`src/rtl/seq_detect_moore_param.sv`:
```
// ---------------------------------------------------------------------------
// seq_detect_moore_param
// Parametrised Moore serial pattern detector with a runtime-loadable pattern,
// overlap / non-overlap restart, input qualifier and saturating match counter.
//
// Ports
//   clk        rising-edge clock
//   rst        asynchronous active-high reset
//   x          serial data bit
//   x_valid    x is consumed only when high
//   overlap    1 = overlapping matches, 0 = restart after a match
//   load_pat   load pat_in into the pattern register, force state to 0
//   pat_in     new pattern, MSB is the first bit received
//   cnt_clr    synchronous clear of match_cnt (wins over an increment)
//   y          registered match flag, high iff state == LEN
//   match_cnt  saturating count of matches
//   state      matched-prefix length (debug)
// ---------------------------------------------------------------------------
module seq_detect_moore_param #(
  parameter int unsigned    LEN         = 6,
  parameter logic [LEN-1:0] DEFAULT_PAT = 6'b101101,
  parameter int unsigned    CNT_W       = 8
) (
  input  logic                       clk,
  input  logic                       rst,
  input  logic                       x,
  input  logic                       x_valid,
  input  logic                       overlap,
  input  logic                       load_pat,
  input  logic [LEN-1:0]             pat_in,
  input  logic                       cnt_clr,
  output logic                       y,
  output logic [CNT_W-1:0]           match_cnt,
  output logic [$clog2(LEN+1)-1:0]   state
);

  localparam int unsigned SW = $clog2(LEN + 1);
  // History vector holds up to LEN pattern bits plus the incoming bit.
  localparam int unsigned HW = LEN + 1;
  localparam logic [SW-1:0] MATCH_ST = SW'(LEN);

  logic [LEN-1:0] pat_q;
  logic [SW-1:0]  next_st;
  logic [HW-1:0]  pat_ext;
  logic [HW-1:0]  hist;
  logic [HW-1:0]  mask;
  logic [HW-1:0]  pref;
  logic           consume;
  logic           hit;

  // Next matched-prefix length. The history is prefix_k followed by x; the
  // next state is the longest prefix j (j <= k+1, j <= LEN) that equals the
  // last j history bits. Scanning j upward leaves the largest match.
  always_comb begin
    next_st = '0;
    pat_ext = HW'(pat_q);
    hist    = '0;
    mask    = '0;
    pref    = '0;
    if (state == MATCH_ST && !overlap) begin
      // History discarded: only the new bit can start a fresh prefix.
      next_st = (x == pat_q[LEN-1]) ? SW'(1) : '0;
    end else begin
      hist = ((pat_ext >> (LEN - int'(state))) << 1) | HW'(x);
      for (int j = 1; j <= int'(LEN); j++) begin
        mask = (HW'(1) << j) - HW'(1);
        pref = pat_ext >> (int'(LEN) - j);
        if ((j <= int'(state) + 1) && ((hist & mask) == pref)) begin
          next_st = SW'(j);
        end
      end
    end
  end

  // A load in the same cycle discards the data bit.
  assign consume = x_valid & ~load_pat;
  assign hit     = consume & (next_st == MATCH_ST);

  // Pattern, state, match flag and counter registers.
  always_ff @(posedge clk or posedge rst) begin
    if (rst) begin
      pat_q     <= DEFAULT_PAT;
      state     <= '0;
      y         <= 1'b0;
      match_cnt <= '0;
    end else begin
      if (load_pat) begin
        pat_q <= pat_in;
        state <= '0;
        y     <= 1'b0;
      end else if (x_valid) begin
        state <= next_st;
        y     <= (next_st == MATCH_ST);
      end

      if (cnt_clr) begin
        match_cnt <= '0;
      end else if (hit && (match_cnt != {CNT_W{1'b1}})) begin
        match_cnt <= match_cnt + CNT_W'(1);
      end
    end
  end

endmodule
```
`config.mk`:
```
export PLATFORM = ihp-sg13g2
export DESIGN_NAME = seq_detect_moore_param
export DESIGN_NICKNAME = d
export VERILOG_FILES = /design/src/rtl/seq_detect_moore_param.sv
export SDC_FILE = /design/constraint.sdc
export NUM_CORES = 1
export LEC_CHECK = 0
export BUFFER_PORTS_ARGS = -buffer_cell sg13g2_buf_1
export CORE_MARGIN = 25
export CORE_UTILIZATION = 45
export CTS_CLUSTER_DIAMETER = 60
export DETAILED_ROUTE_END_ITERATION = 7
export HOLD_SLACK_MARGIN = 0.12
export PLACE_DENSITY = 0.65
export SLEW_MARGIN = 10
export SYNTH_ARGS = -nofsm -noshare
export SYNTH_HDL_FRONTEND = slang
export SYNTH_SLANG_ARGS = --single-unit
export TNS_END_PERCENT = 10
```
`constraint.sdc`:
```
create_clock -name clk -period 2.9 [get_ports clk]
set_input_delay 0.435 -clock clk [delete_from_list [all_inputs] [get_ports clk]]
set_output_delay 0.435 -clock clk [all_outputs]
set_load 0.05 [all_outputs]
```
==> summary.txt, run 1 <==
Timing
  • Hold WS: 0.312 ns
  • Final setup violating endpoints: 0
  • Max-fanout violation count: 0
  • FMAX: 484 MHz
  • Setup TNS: 0 ns
  • Final Cycle Share: 71.2%
  • Max-slew violations: 0
  • Hold Violations, Final: 0
  • Slew HR: 88.5%
  • Layout Skew: 0.00178 ns
  • Min Tclk post-route: 2.07 ns
  • RSZ-0062 raised after global routing: no
  • Worst-Margin Slew: 0.288 ns

Pwr
  • Leakage: 187 nW
  • Net Sw Frac: 21.2%
  • Seq pwr share: 62.0%
  • Pwr Density: 185 nW/µm²
  • Clk pwr share: 22.0%
  • Psw: 0.120 mW
  • Combinational Power Share: 16.0%
  • Tot Pwr: 0.564 mW
  • Max VDD drop: 1.82 mV
  • Cell internal pwr: 0.444 mW

Floorplan
  • Initial Util: 47.2%
  • Core footprint: 5910 µm²
  • Die Wd: 129 µm
  • Die Height: 129 µm
  • Tapcells: 0
  • Ports: 25
  • Die area: 16,600 µm²
  • Site row count: 20

Setup path
  • Setup CP Type: reg -> reg
  • Crit end category: flop
  • CP max FO: 8
  • Flop2flop setup slack: 0.83 ns
  • Setup crit start kind: flop
  • Worst EP required: 2.97 ns
  • Arrival @ worst endpoint: 2.14 ns

Yosys
  • Yosys warning total: 1
  • Most frequent cell after synthesis: nor2_1
  • Post-Synthesis Cells: 214
  • Post-synthesis sequential area ratio: 31.6%
  • Syn nets: 227
  • Seq cells post-synth: 18
  • Yosys top cell area share: 31.6%
  • Post-synthesis area per instance: 13.0 µm²
  • Top FF cell, synth: dfrbpq_1
  • Mapped Area: 2790 µm²
  • Synth area leader: dfrbpq_1
  • Unique cell type count in the Yosys netlist: 29
  • Area contributors post-synth: dfrbpq_1, nor2_1, o21ai_1
  • Commonest cells post-synth: nor2_1, o21ai_1, a21oi_1, dfrbpq_1, nand2_1

Cells and area
  • Area growth, synth to finish: 9.49%
  • Final net count: 263
  • Finished Layout Cells: 250
  • Filler cells: 369
  • Fin area: 3060 µm²
  • Antenna fix cells: 0
  • Share of layout cells above drive strength 1: 3.60%

CTS
  • Post-cts sizing count: 0
  • CTS Root Cell: buf_4
  • Clock Latency Late Sink: 0.19 ns
  • H-tree depth: 2
  • Post-CTS setup buffers: 0
  • CTS Sinks: 18
  • CTS tree: done
  • Clock-pin slew of the registers on the worst-case setup and hold paths: 0.04 ns
  • # hold bufs at CTS: 0
  • CTS buffer count: 5
  • Max Root-Sink Buffers: 2

Routing
  • Wire length per cell: 23.0 µm
  • WL Metal2: 2820 µm
  • DR WL Metal3: 2780 µm
  • Vias per cell: 6.27
  • Max Used Layer: Metal5
  • Initial DRT Pass Iterations: 4
  • Metal4 routed WL: 118 µm
  • DRC Markers: 0
  • 1st-iter DRT viols: 105
  • Total wire length: 5740 µm
  • Post-route ant nets: 0
  • Routed via count: 1,567

GRT
  • Grt total ovfl: 0
  • GRT Total Usage: 4.96%
  • First-pass GRT wire length: 9310 µm
  • Vias in the first global route: 1,594
  • Initial antenna violation count: 0
  • Largest net degree at the start of global routing: 9

Placed design
  • DP HPWL: 4570 µm
  • GPL Wtd Cong: 0.479
  • Placed cell area: 2970 µm²
  • IO Port Bufs: 24
  • Cells after DPL: 243

Worst hold path
  • Class of the worst hold path: reg -> reg

Run
  • Maxcap violations: 0

Status
  • Outcome: completed
routing by layer:
| layer | vias up | GRT usage, % |
|---|---|---|
| Metal5 | - | 0 |
| Metal4 | 2 | 0 |
| Metal3 | 28 | 8.63 |
| Metal2 | 715 | 11.5 |
| Metal1 | 822 | - |
layout make-up:
cell class	instances	area (µm²)	share of cell area, %
sequential	18	882	28.9
timing repair buffer	43	312	10.2
multi-input combinational	172	1720	56.3
clock buffer	5	72.6	2.38
clock inverter	2	10.9	0.356
inverter	10	58.1	1.90
flip-flops by register name, summed over array words and instances, names as in the netlist:
register and cells:
y 1, match_cnt 8, pat_q 6, state 3
critical path, stage by stage (launching register included):
cell and delay, ns:
dfrbpq_1 0.26, buf_1 0.19, nor2b_2 0.21, a22oi_1 0.12
mux2_1 0.14, a221oi_1 0.19, nand4_1 0.30, nor2b_2 0.22
nand4_1 0.17, mux2_1 0.16
placed cells by master (no fill, tap or decap):
cell      instances
a21o_1            7
a21oi_1          18
a221oi_1          3
a22oi_1           4
and2_1            8
and3_1            3
buf_1            43
buf_4             5
dfrbpq_1         18
inv_1            10
inv_2             2
mux2_1            7
nand2_1          14
nand2b_1          7
nand3_1           9
nand4_1           4
nor2_1           25
nor2b_1           9
nor2b_2           2
nor3_1            9
nor4_1            4
o21ai_1          19
or2_1             4
or3_1             1
or4_1             1
xnor2_1           8
xor2_1            6
metrics by stage:
stage                     setup WS, ns  utilization [%]
final                            0.834             51.7
after global routing             0.641             51.7
after CTS                        0.859             51.7
after detailed placement         0.871             50.2
after global placement           0.907             50.2
after floorplan                   1.12                -
worst paths after layout:
path / start / end / cells after the start
min reg2reg: y / y / 1
min: y / y / 1
max: state[2] / match_cnt[5] / 9
max in group asynchronous: rst / y / 3
max reg2reg: state[2] / match_cnt[5] / 9
min in group asynchronous: rst / pat_q[0] / 2
power groups by stage:
stage | clock, mW | sequential (mW) | combinational (mW)
floorplan | 0 | 0.353 | 0.0678
global placement | 0 | 0.354 | 0.0903
detailed placement | 0 | 0.354 | 0.0893
CTS | 0.126 | 0.350 | 0.0897
global route | 0.138 | 0.350 | 0.101
finish | 0.124 | 0.350 | 0.0905
cells by family after synthesis:
group / synth area share (%)
xor+xnor: 7.28
flops: 31.6
simple gates: 31.5
compound gates: 18.3
mux: 4.55
buf+inv: 6.76
Power figures use the tool's default switching activity.
==> inputs of run 2 (changes only) <==
--- a/config.mk
+++ b/config.mk
@@ -11,7 +11,7 @@
 export CTS_CLUSTER_DIAMETER = 60
 export DETAILED_ROUTE_END_ITERATION = 7
 export HOLD_SLACK_MARGIN = 0.12
-export PLACE_DENSITY = 0.65
+export PLACE_DENSITY = 0.68
 export SLEW_MARGIN = 10
 export SYNTH_ARGS = -nofsm -noshare
 export SYNTH_HDL_FRONTEND = slang
==> constraint.sdc (replaced) <==
create_clock -name clk -period 1.9 [get_ports clk]
set_input_delay 0.285 -clock clk [delete_from_list [all_inputs] [get_ports clk]]
set_output_delay 0.285 -clock clk [all_outputs]
set_load 0.05 [all_outputs]
==> run 2 against run 1 <==
  * Final cell count up 4.0%
  * Sequential share of layout area down 0.69 points
  * Final area up 2.4%
  * Largest cell class unchanged
  * Clock power up 51%
  * Hold slack worse by 0.083 ns
  * Sequential cell count unchanged
  * Global-route usage up 0.23 points
  * First-iteration DRC count up 25%
  * Clock skew about the same
  * Via count up 1.7%
  * Register-to-register slack worse by 0.63 ns
  * Setup slack worse by 0.63 ns
==> summary.txt, run 2 (synthesis gave the netlist of run 1 again) <==
Timing
  • Slew HR: 91.0%
  • FMAX: 589 MHz
  • Max-slew violations: 0
  • Worst-Margin Slew: 0.224 ns
  • Final setup violating endpoints: 0
  • Max-fanout violation count: 0
  • Min Tclk post-route: 1.70 ns
  • Layout Skew: 0.00143 ns
  • Final Cycle Share: 89.3%
  • Worst setup margin: 0.203 ns
  • Hold Violations, Final: 0
  • Hold WS: 0.229 ns
  • RSZ-0062 raised after global routing: no
  • Setup TNS: 0 ns

Floorplan
  • Ports: 25
  • Site row count: 20
  • Initial Util: 47.2%
  • Die area: 16,600 µm²
  • Die Height: 129 µm
  • Core footprint: 5910 µm²
  • Die Wd: 129 µm
  • Tapcells: 0

Routing
  • Vias per cell: 6.13
  • Initial DRT Pass Iterations: 4
  • Wire length per cell: 22.3 µm
  • DRC Markers: 0
  • Total wire length: 5790 µm
  • Routed via count: 1,593
  • Post-route ant nets: 0
  • 1st-iter DRT viols: 131

Cells and area
  • Share of layout cells above drive strength 1: 3.85%
  • Biggest register: match_cnt
  • Final core utilization: 52.9%
  • Multi-input gate area: 1720 µm²
  • Final net count: 273
  • Filler cells: 357
  • Most common cell after layout, fill and taps aside: buf_1
  • Largest regs: match_cnt x8, pat_q x6, state x3
  • Commonest cells after routing, fill and taps aside: buf_1, nor2_1, o21ai_1
  • Max FFs per register: 8
  • Finished Layout Cells: 260
  • Area growth, synth to finish: 12.2%
  • Seq. cell area: 882 µm²
  • Antenna fix cells: 0
  • Fin area: 3130 µm²

Setup path
  • FF-to-FF path depth: 11
  • Crit end category: flop
  • Flop2flop setup slack: 0.20 ns
  • Arrival @ worst endpoint: 1.75 ns
  • RR Endpoint: match_cnt[2]
  • R2r startpoint: state[2]
  • Setup crit start kind: flop
  • Critical Path, Cell by Cell: buf_1 -> buf_1 -> o21ai_1 -> nand2b_1 -> nand3_1 -> a221oi_1 -> nand4_1 -> buf_2 -> nor2_1 -> a21oi_1 -> nor3_1
  • CP max stage delay: 0.24 ns
  • CP max FO: 7
  • Cell mode on critical path: buf_1
  • Worst EP required: 1.95 ns
  • Slowest-stage cell, CP: dfrbpq_1
  • Setup CP Type: reg -> reg

GRT
  • Grt total ovfl: 0
  • Initial antenna violation count: 0
  • GRT Total Usage: 5.19%
  • Vias in the first global route: 1,646
  • Largest net degree at the start of global routing: 9
  • First-pass GRT wire length: 9730 µm

Pwr
  • Pwr Density: 275 nW/µm²
  • Max VDD drop: 2.64 mV
  • Tot Pwr: 0.862 mW
  • Leakage: 183 nW

Placed design
  • DP HPWL: 4760 µm
  • Pre-CTS WS: 0.240 ns
  • IO Port Bufs: 24
  • Cells after DPL: 253
  • Placed cell area: 3040 µm²
  • GPL Wtd Cong: 0.488

CTS
  • Clock-pin slew of the registers on the worst-case setup and hold paths: 0.04 ns
  • CTS tree: done
  • Post-CTS setup buffers: 0
  • # hold bufs at CTS: 0
  • Max Root-Sink Buffers: 2
  • CTS buffer count: 5
  • H-tree depth: 2
  • CTS Root Cell: buf_4
  • Clock Latency Late Sink: 0.19 ns
  • CTS Sinks: 18

Worst hold path
  • Hold Path Cell Cnt: 2
  • Worst Min Path Start: pat_in[2]
  • Class of the worst hold path: in -> reg
  • Worst hold path endpoint: pat_q[2]

Run
  • Maxcap violations: 0

Status
  • Outcome: completed
[run 2: changes by cell type in the layout (fill, tap and decap cells not counted), sizes merged]
cell and change:
buf +10
[run 2: cell type report]
class / instances / share of cell area, %
clock inverters: 2 / 0.348
clock buffers: 5 / 2.32
inverters: 10 / 1.86
repair buffers: 53 / 12.3
flip-flops and latches: 18 / 28.2
multi-input cells: 172 / 55.0
[run 2: worst max path at each step]
stage / cells after the start / slack, ns / to / startpoint
final: 11 / 0.20 / match_cnt[2] / state[2]
after global routing: 11 / 0.008 / match_cnt[2] / state[2]
after CTS: 11 / 0.21 / match_cnt[2] / state[2]
after detailed placement: 11 / 0.24 / match_cnt[2] / state[2]
after global placement: 11 / 0.25 / match_cnt[1] / state[2]
after floorplan: 9 / 0.12 / match_cnt[5] / state[2]
[run 2: power breakdown]
| group | total (mW) | switching, mW | internal (mW) |
|---|---|---|---|
| sequential | 0.536 | 0.0135 | 0.523 |
| clock | 0.187 | 0.0870 | 0.0997 |
| combinational | 0.139 | 0.0811 | 0.0575 |
| total | 0.862 | 0.182 | 0.680 |
[run 2: what timing repair did]
action                                  4_1_cts  5_1_grt
hold endpoints to repair                      0        0
resized for setup                             0        1
endpoints found under the setup margin        0        3
[run 2: routing by layer]
metal	track usage, %	routed length [µm]
Metal4	0	207
Metal3	9.05	2810
Metal5	0	10
Metal2	12.0	2770
[run 2: worst max-delay path, delay by kind of cell (launching register included)]
| kind | cells | cell delay, ns |
|---|---|---|
| compound gates | 3 | 0.35 |
| flops | 1 | 0.24 |
| buf+inv | 3 | 0.44 |
| simple gates | 5 | 0.54 |
==> inputs of run 3 (changes only) <==
--- a/config.mk
+++ b/config.mk
@@ -5,13 +5,13 @@
 export SDC_FILE = /design/constraint.sdc
 export NUM_CORES = 1
 export LEC_CHECK = 0
-export BUFFER_PORTS_ARGS = -buffer_cell sg13g2_buf_1
 export CORE_MARGIN = 25
 export CORE_UTILIZATION = 45
 export CTS_CLUSTER_DIAMETER = 60
 export DETAILED_ROUTE_END_ITERATION = 7
+export DONT_BUFFER_PORTS = 1
+export GPL_TIMING_DRIVEN = 0
 export HOLD_SLACK_MARGIN = 0.12
-export PLACE_DENSITY = 0.68
 export SLEW_MARGIN = 10
 export SYNTH_ARGS = -nofsm -noshare
 export SYNTH_HDL_FRONTEND = slang
==> run 3 against run 2 <==
  * Sequential power barely moved
  * Final cell count shrank 6.9%
  * Combinational power is 6% higher
  * Clock-buffer cell count stayed put
  * Routed wire length rose by 10%
  * Sequential share of layout area grew 0.17 points
  * Via count decreased by 3.5%
  * Critical endpoint is now match_cnt[5]
==> summary.txt, run 3 (synthesis gave the netlist of run 1 again) <==
Timing
  • Final Cycle Share: 94.1%
  • RSZ-0062 raised after global routing: no
  • Worst setup margin: 0.112 ns
  • Layout Skew: 0.00371 ns
  • Min Tclk post-route: 1.79 ns
  • Final setup violating endpoints: 0
  • Hold Violations, Final: 0
  • Worst-Margin Slew: 0.298 ns
  • Slew HR: 88.1%
  • Max-slew violations: 0
  • Max-fanout violation count: 0
  • FMAX: 559 MHz

Worst hold path
  • Worst hold path endpoint: pat_q[2]
  • Class of the worst hold path: in -> reg
  • Hold Path Cell Cnt: 1
  • Worst Min Path Start: pat_in[2]

Cells and area
  • Commonest cells after routing, fill and taps aside: nor2_1, o21ai_1, buf_1, a21oi_1, dfrbpq_1
  • Antenna fix cells: 0
  • Final net count: 255
  • Largest regs: match_cnt x8, pat_q x6, state x3
  • Final core utilization: 52.9%
  • Biggest register: match_cnt
  • Max FFs per register: 8
  • Share of layout cells above drive strength 1: 14.9%
  • Finished Layout Cells: 242
  • Area growth, synth to finish: 12.2%
  • Most common cell after layout, fill and taps aside: nor2_1

Setup path
  • Flop2flop setup slack: 0.11 ns
  • RR Endpoint: match_cnt[5]
  • Slowest-stage cell, CP: dfrbpq_2
  • Arrival @ worst endpoint: 1.85 ns
  • R2r startpoint: state[2]
  • CP max FO: 8
  • Setup crit start kind: flop
  • Setup CP Type: reg -> reg
  • FF-to-FF path depth: 11
  • Crit end category: flop
  • Worst EP required: 1.97 ns
  • Critical Path, Cell by Cell: buf_8 -> buf_8 -> inv_4 -> a22oi_1 -> mux2_1 -> a221oi_1 -> nand4_1 -> buf_2 -> nor2b_2 -> nand4_1 -> mux2_1
  • CP max stage delay: 0.27 ns
  • Top delay family on crit path: simple AND/OR/NAND/NOR gates
  • Buf/Inv on CP: 4

Placed design
  • Cells after DPL: 228
  • DP HPWL: 4950 µm
  • IO Port Bufs: 0
  • GPL Wtd Cong: 0.474
  • Pre-CTS WS: -0.403 ns

Routing
  • Wire length per cell: 26.4 µm
  • Initial DRT Pass Iterations: 4
  • DRC Markers: 0
  • Vias per cell: 6.35
  • Post-route ant nets: 0
  • Total wire length: 6380 µm
  • Routed via count: 1,537
  • WL Metal2: 3100 µm
  • DR WL Metal3: 3060 µm
  • 1st-iter DRT viols: 81
  • Metal4 routed WL: 216 µm

Floorplan
  • Site row count: 20
  • Die area: 16,600 µm²
  • Die Wd: 129 µm
  • Core footprint: 5910 µm²
  • Tapcells: 0
  • Die Height: 129 µm
  • Initial Util: 47.2%
  • Ports: 25

Run
  • Maxcap violations: 0

Pwr
  • Pwr Density: 278 nW/µm²
  • Leakage: 187 nW
  • Tot Pwr: 0.871 mW
  • Max VDD drop: 1.88 mV

CTS
  • CTS Sinks: 18
  • Max Root-Sink Buffers: 2
  • H-tree depth: 2
  • Clock Latency Late Sink: 0.18 ns
  • # hold bufs at CTS: 0
  • Clock-pin slew of the registers on the worst-case setup and hold paths: 0.04 ns
  • CTS tree: done
  • CTS Root Cell: buf_4
  • CTS buffer count: 5

GRT
  • First-pass GRT wire length: 10,000 µm
  • Initial antenna violation count: 0
  • Vias in the first global route: 1,599
  • Grt total ovfl: 0
  • GRT Total Usage: 5.40%
  • Largest net degree at the start of global routing: 9

Status
  • Outcome: completed
-- run 3: cell count changes in the layout (fill, tap and decap cells not counted), moves of 3 or more --
| cell | delta |
|---|---|
| dfrbpq_2 | +3 |
| buf_2 | +11 |
| dfrbpq_1 | -3 |
| buf_8 | +3 |
| buf_1 | -34 |
-- run 3: worst max path at each step --
stage | startpoint | endpoint | slack [ns] | depth (start not counted)
4_1_cts | state[0] | match_cnt[2] | 0.003 | 12
6_report | state[2] | match_cnt[5] | 0.11 | 11
2_1_floorplan | state[2] | match_cnt[5] | 0.12 | 9
5_1_grt | state[0] | match_cnt[5] | 0.006 | 11
3_3_place_gp | state[0] | match_cnt[5] | -0.32 | 8
3_5_place_dp | state[2] | match_cnt[5] | -0.40 | 10
-- run 3: repair_timing --
item                       in CTS  in global routing
setup endpoints to repair      12                 12
setup buffers                   5                  2
pin swaps                       1                  3
resized for setup               4                 22
-- run 3: power breakdown --
group	total (mW)	internal, mW	switching [mW]
registers	0.537	0.524	0.0137
clock network	0.186	0.0997	0.0862
logic	0.147	0.0634	0.0839
total	0.871	0.687	0.184
-- run 3: per-layer routing --
| metal | track usage (%) | part of all wire, % |
|---|---|---|
| Metal5 | 0 | 0.19 |
| Metal4 | 0 | 3.4 |
| Metal3 | 9.51 | 48 |
| Metal2 | 12.4 | 48 |
-- run 3: through the flow --
stage               cell area, µm²  setup TNS [ns]  hold WS, ns
detailed placement            2890           -2.93        0.338
global placement              2790           -1.91        0.318
global route                  3130               0        0.165
floorplan                     2790               0        0.295
finish                        3130               0        0.179
CTS                           3020               0        0.175
-- run 3: area by class of cell --
cell class                 instances  area (µm²)
buffer                            14         145
clock buffer                       5        72.6
clock inverter                     2        10.9
fill                             359        2790
inverter                          10        63.5
multi-input combinational        172        1760
sequential                        18         887
timing repair buffer              21         194
-- run 3: worst reg2reg max path: stages, from the launching register on --
cell and delay (ns):
dfrbpq_2 0.27, buf_8 0.11, buf_8 0.08, inv_4 0.05
a22oi_1 0.11, mux2_1 0.19, a221oi_1 0.18, nand4_1 0.15
buf_2 0.11, nor2b_2 0.10, nand4_1 0.15, mux2_1 0.17
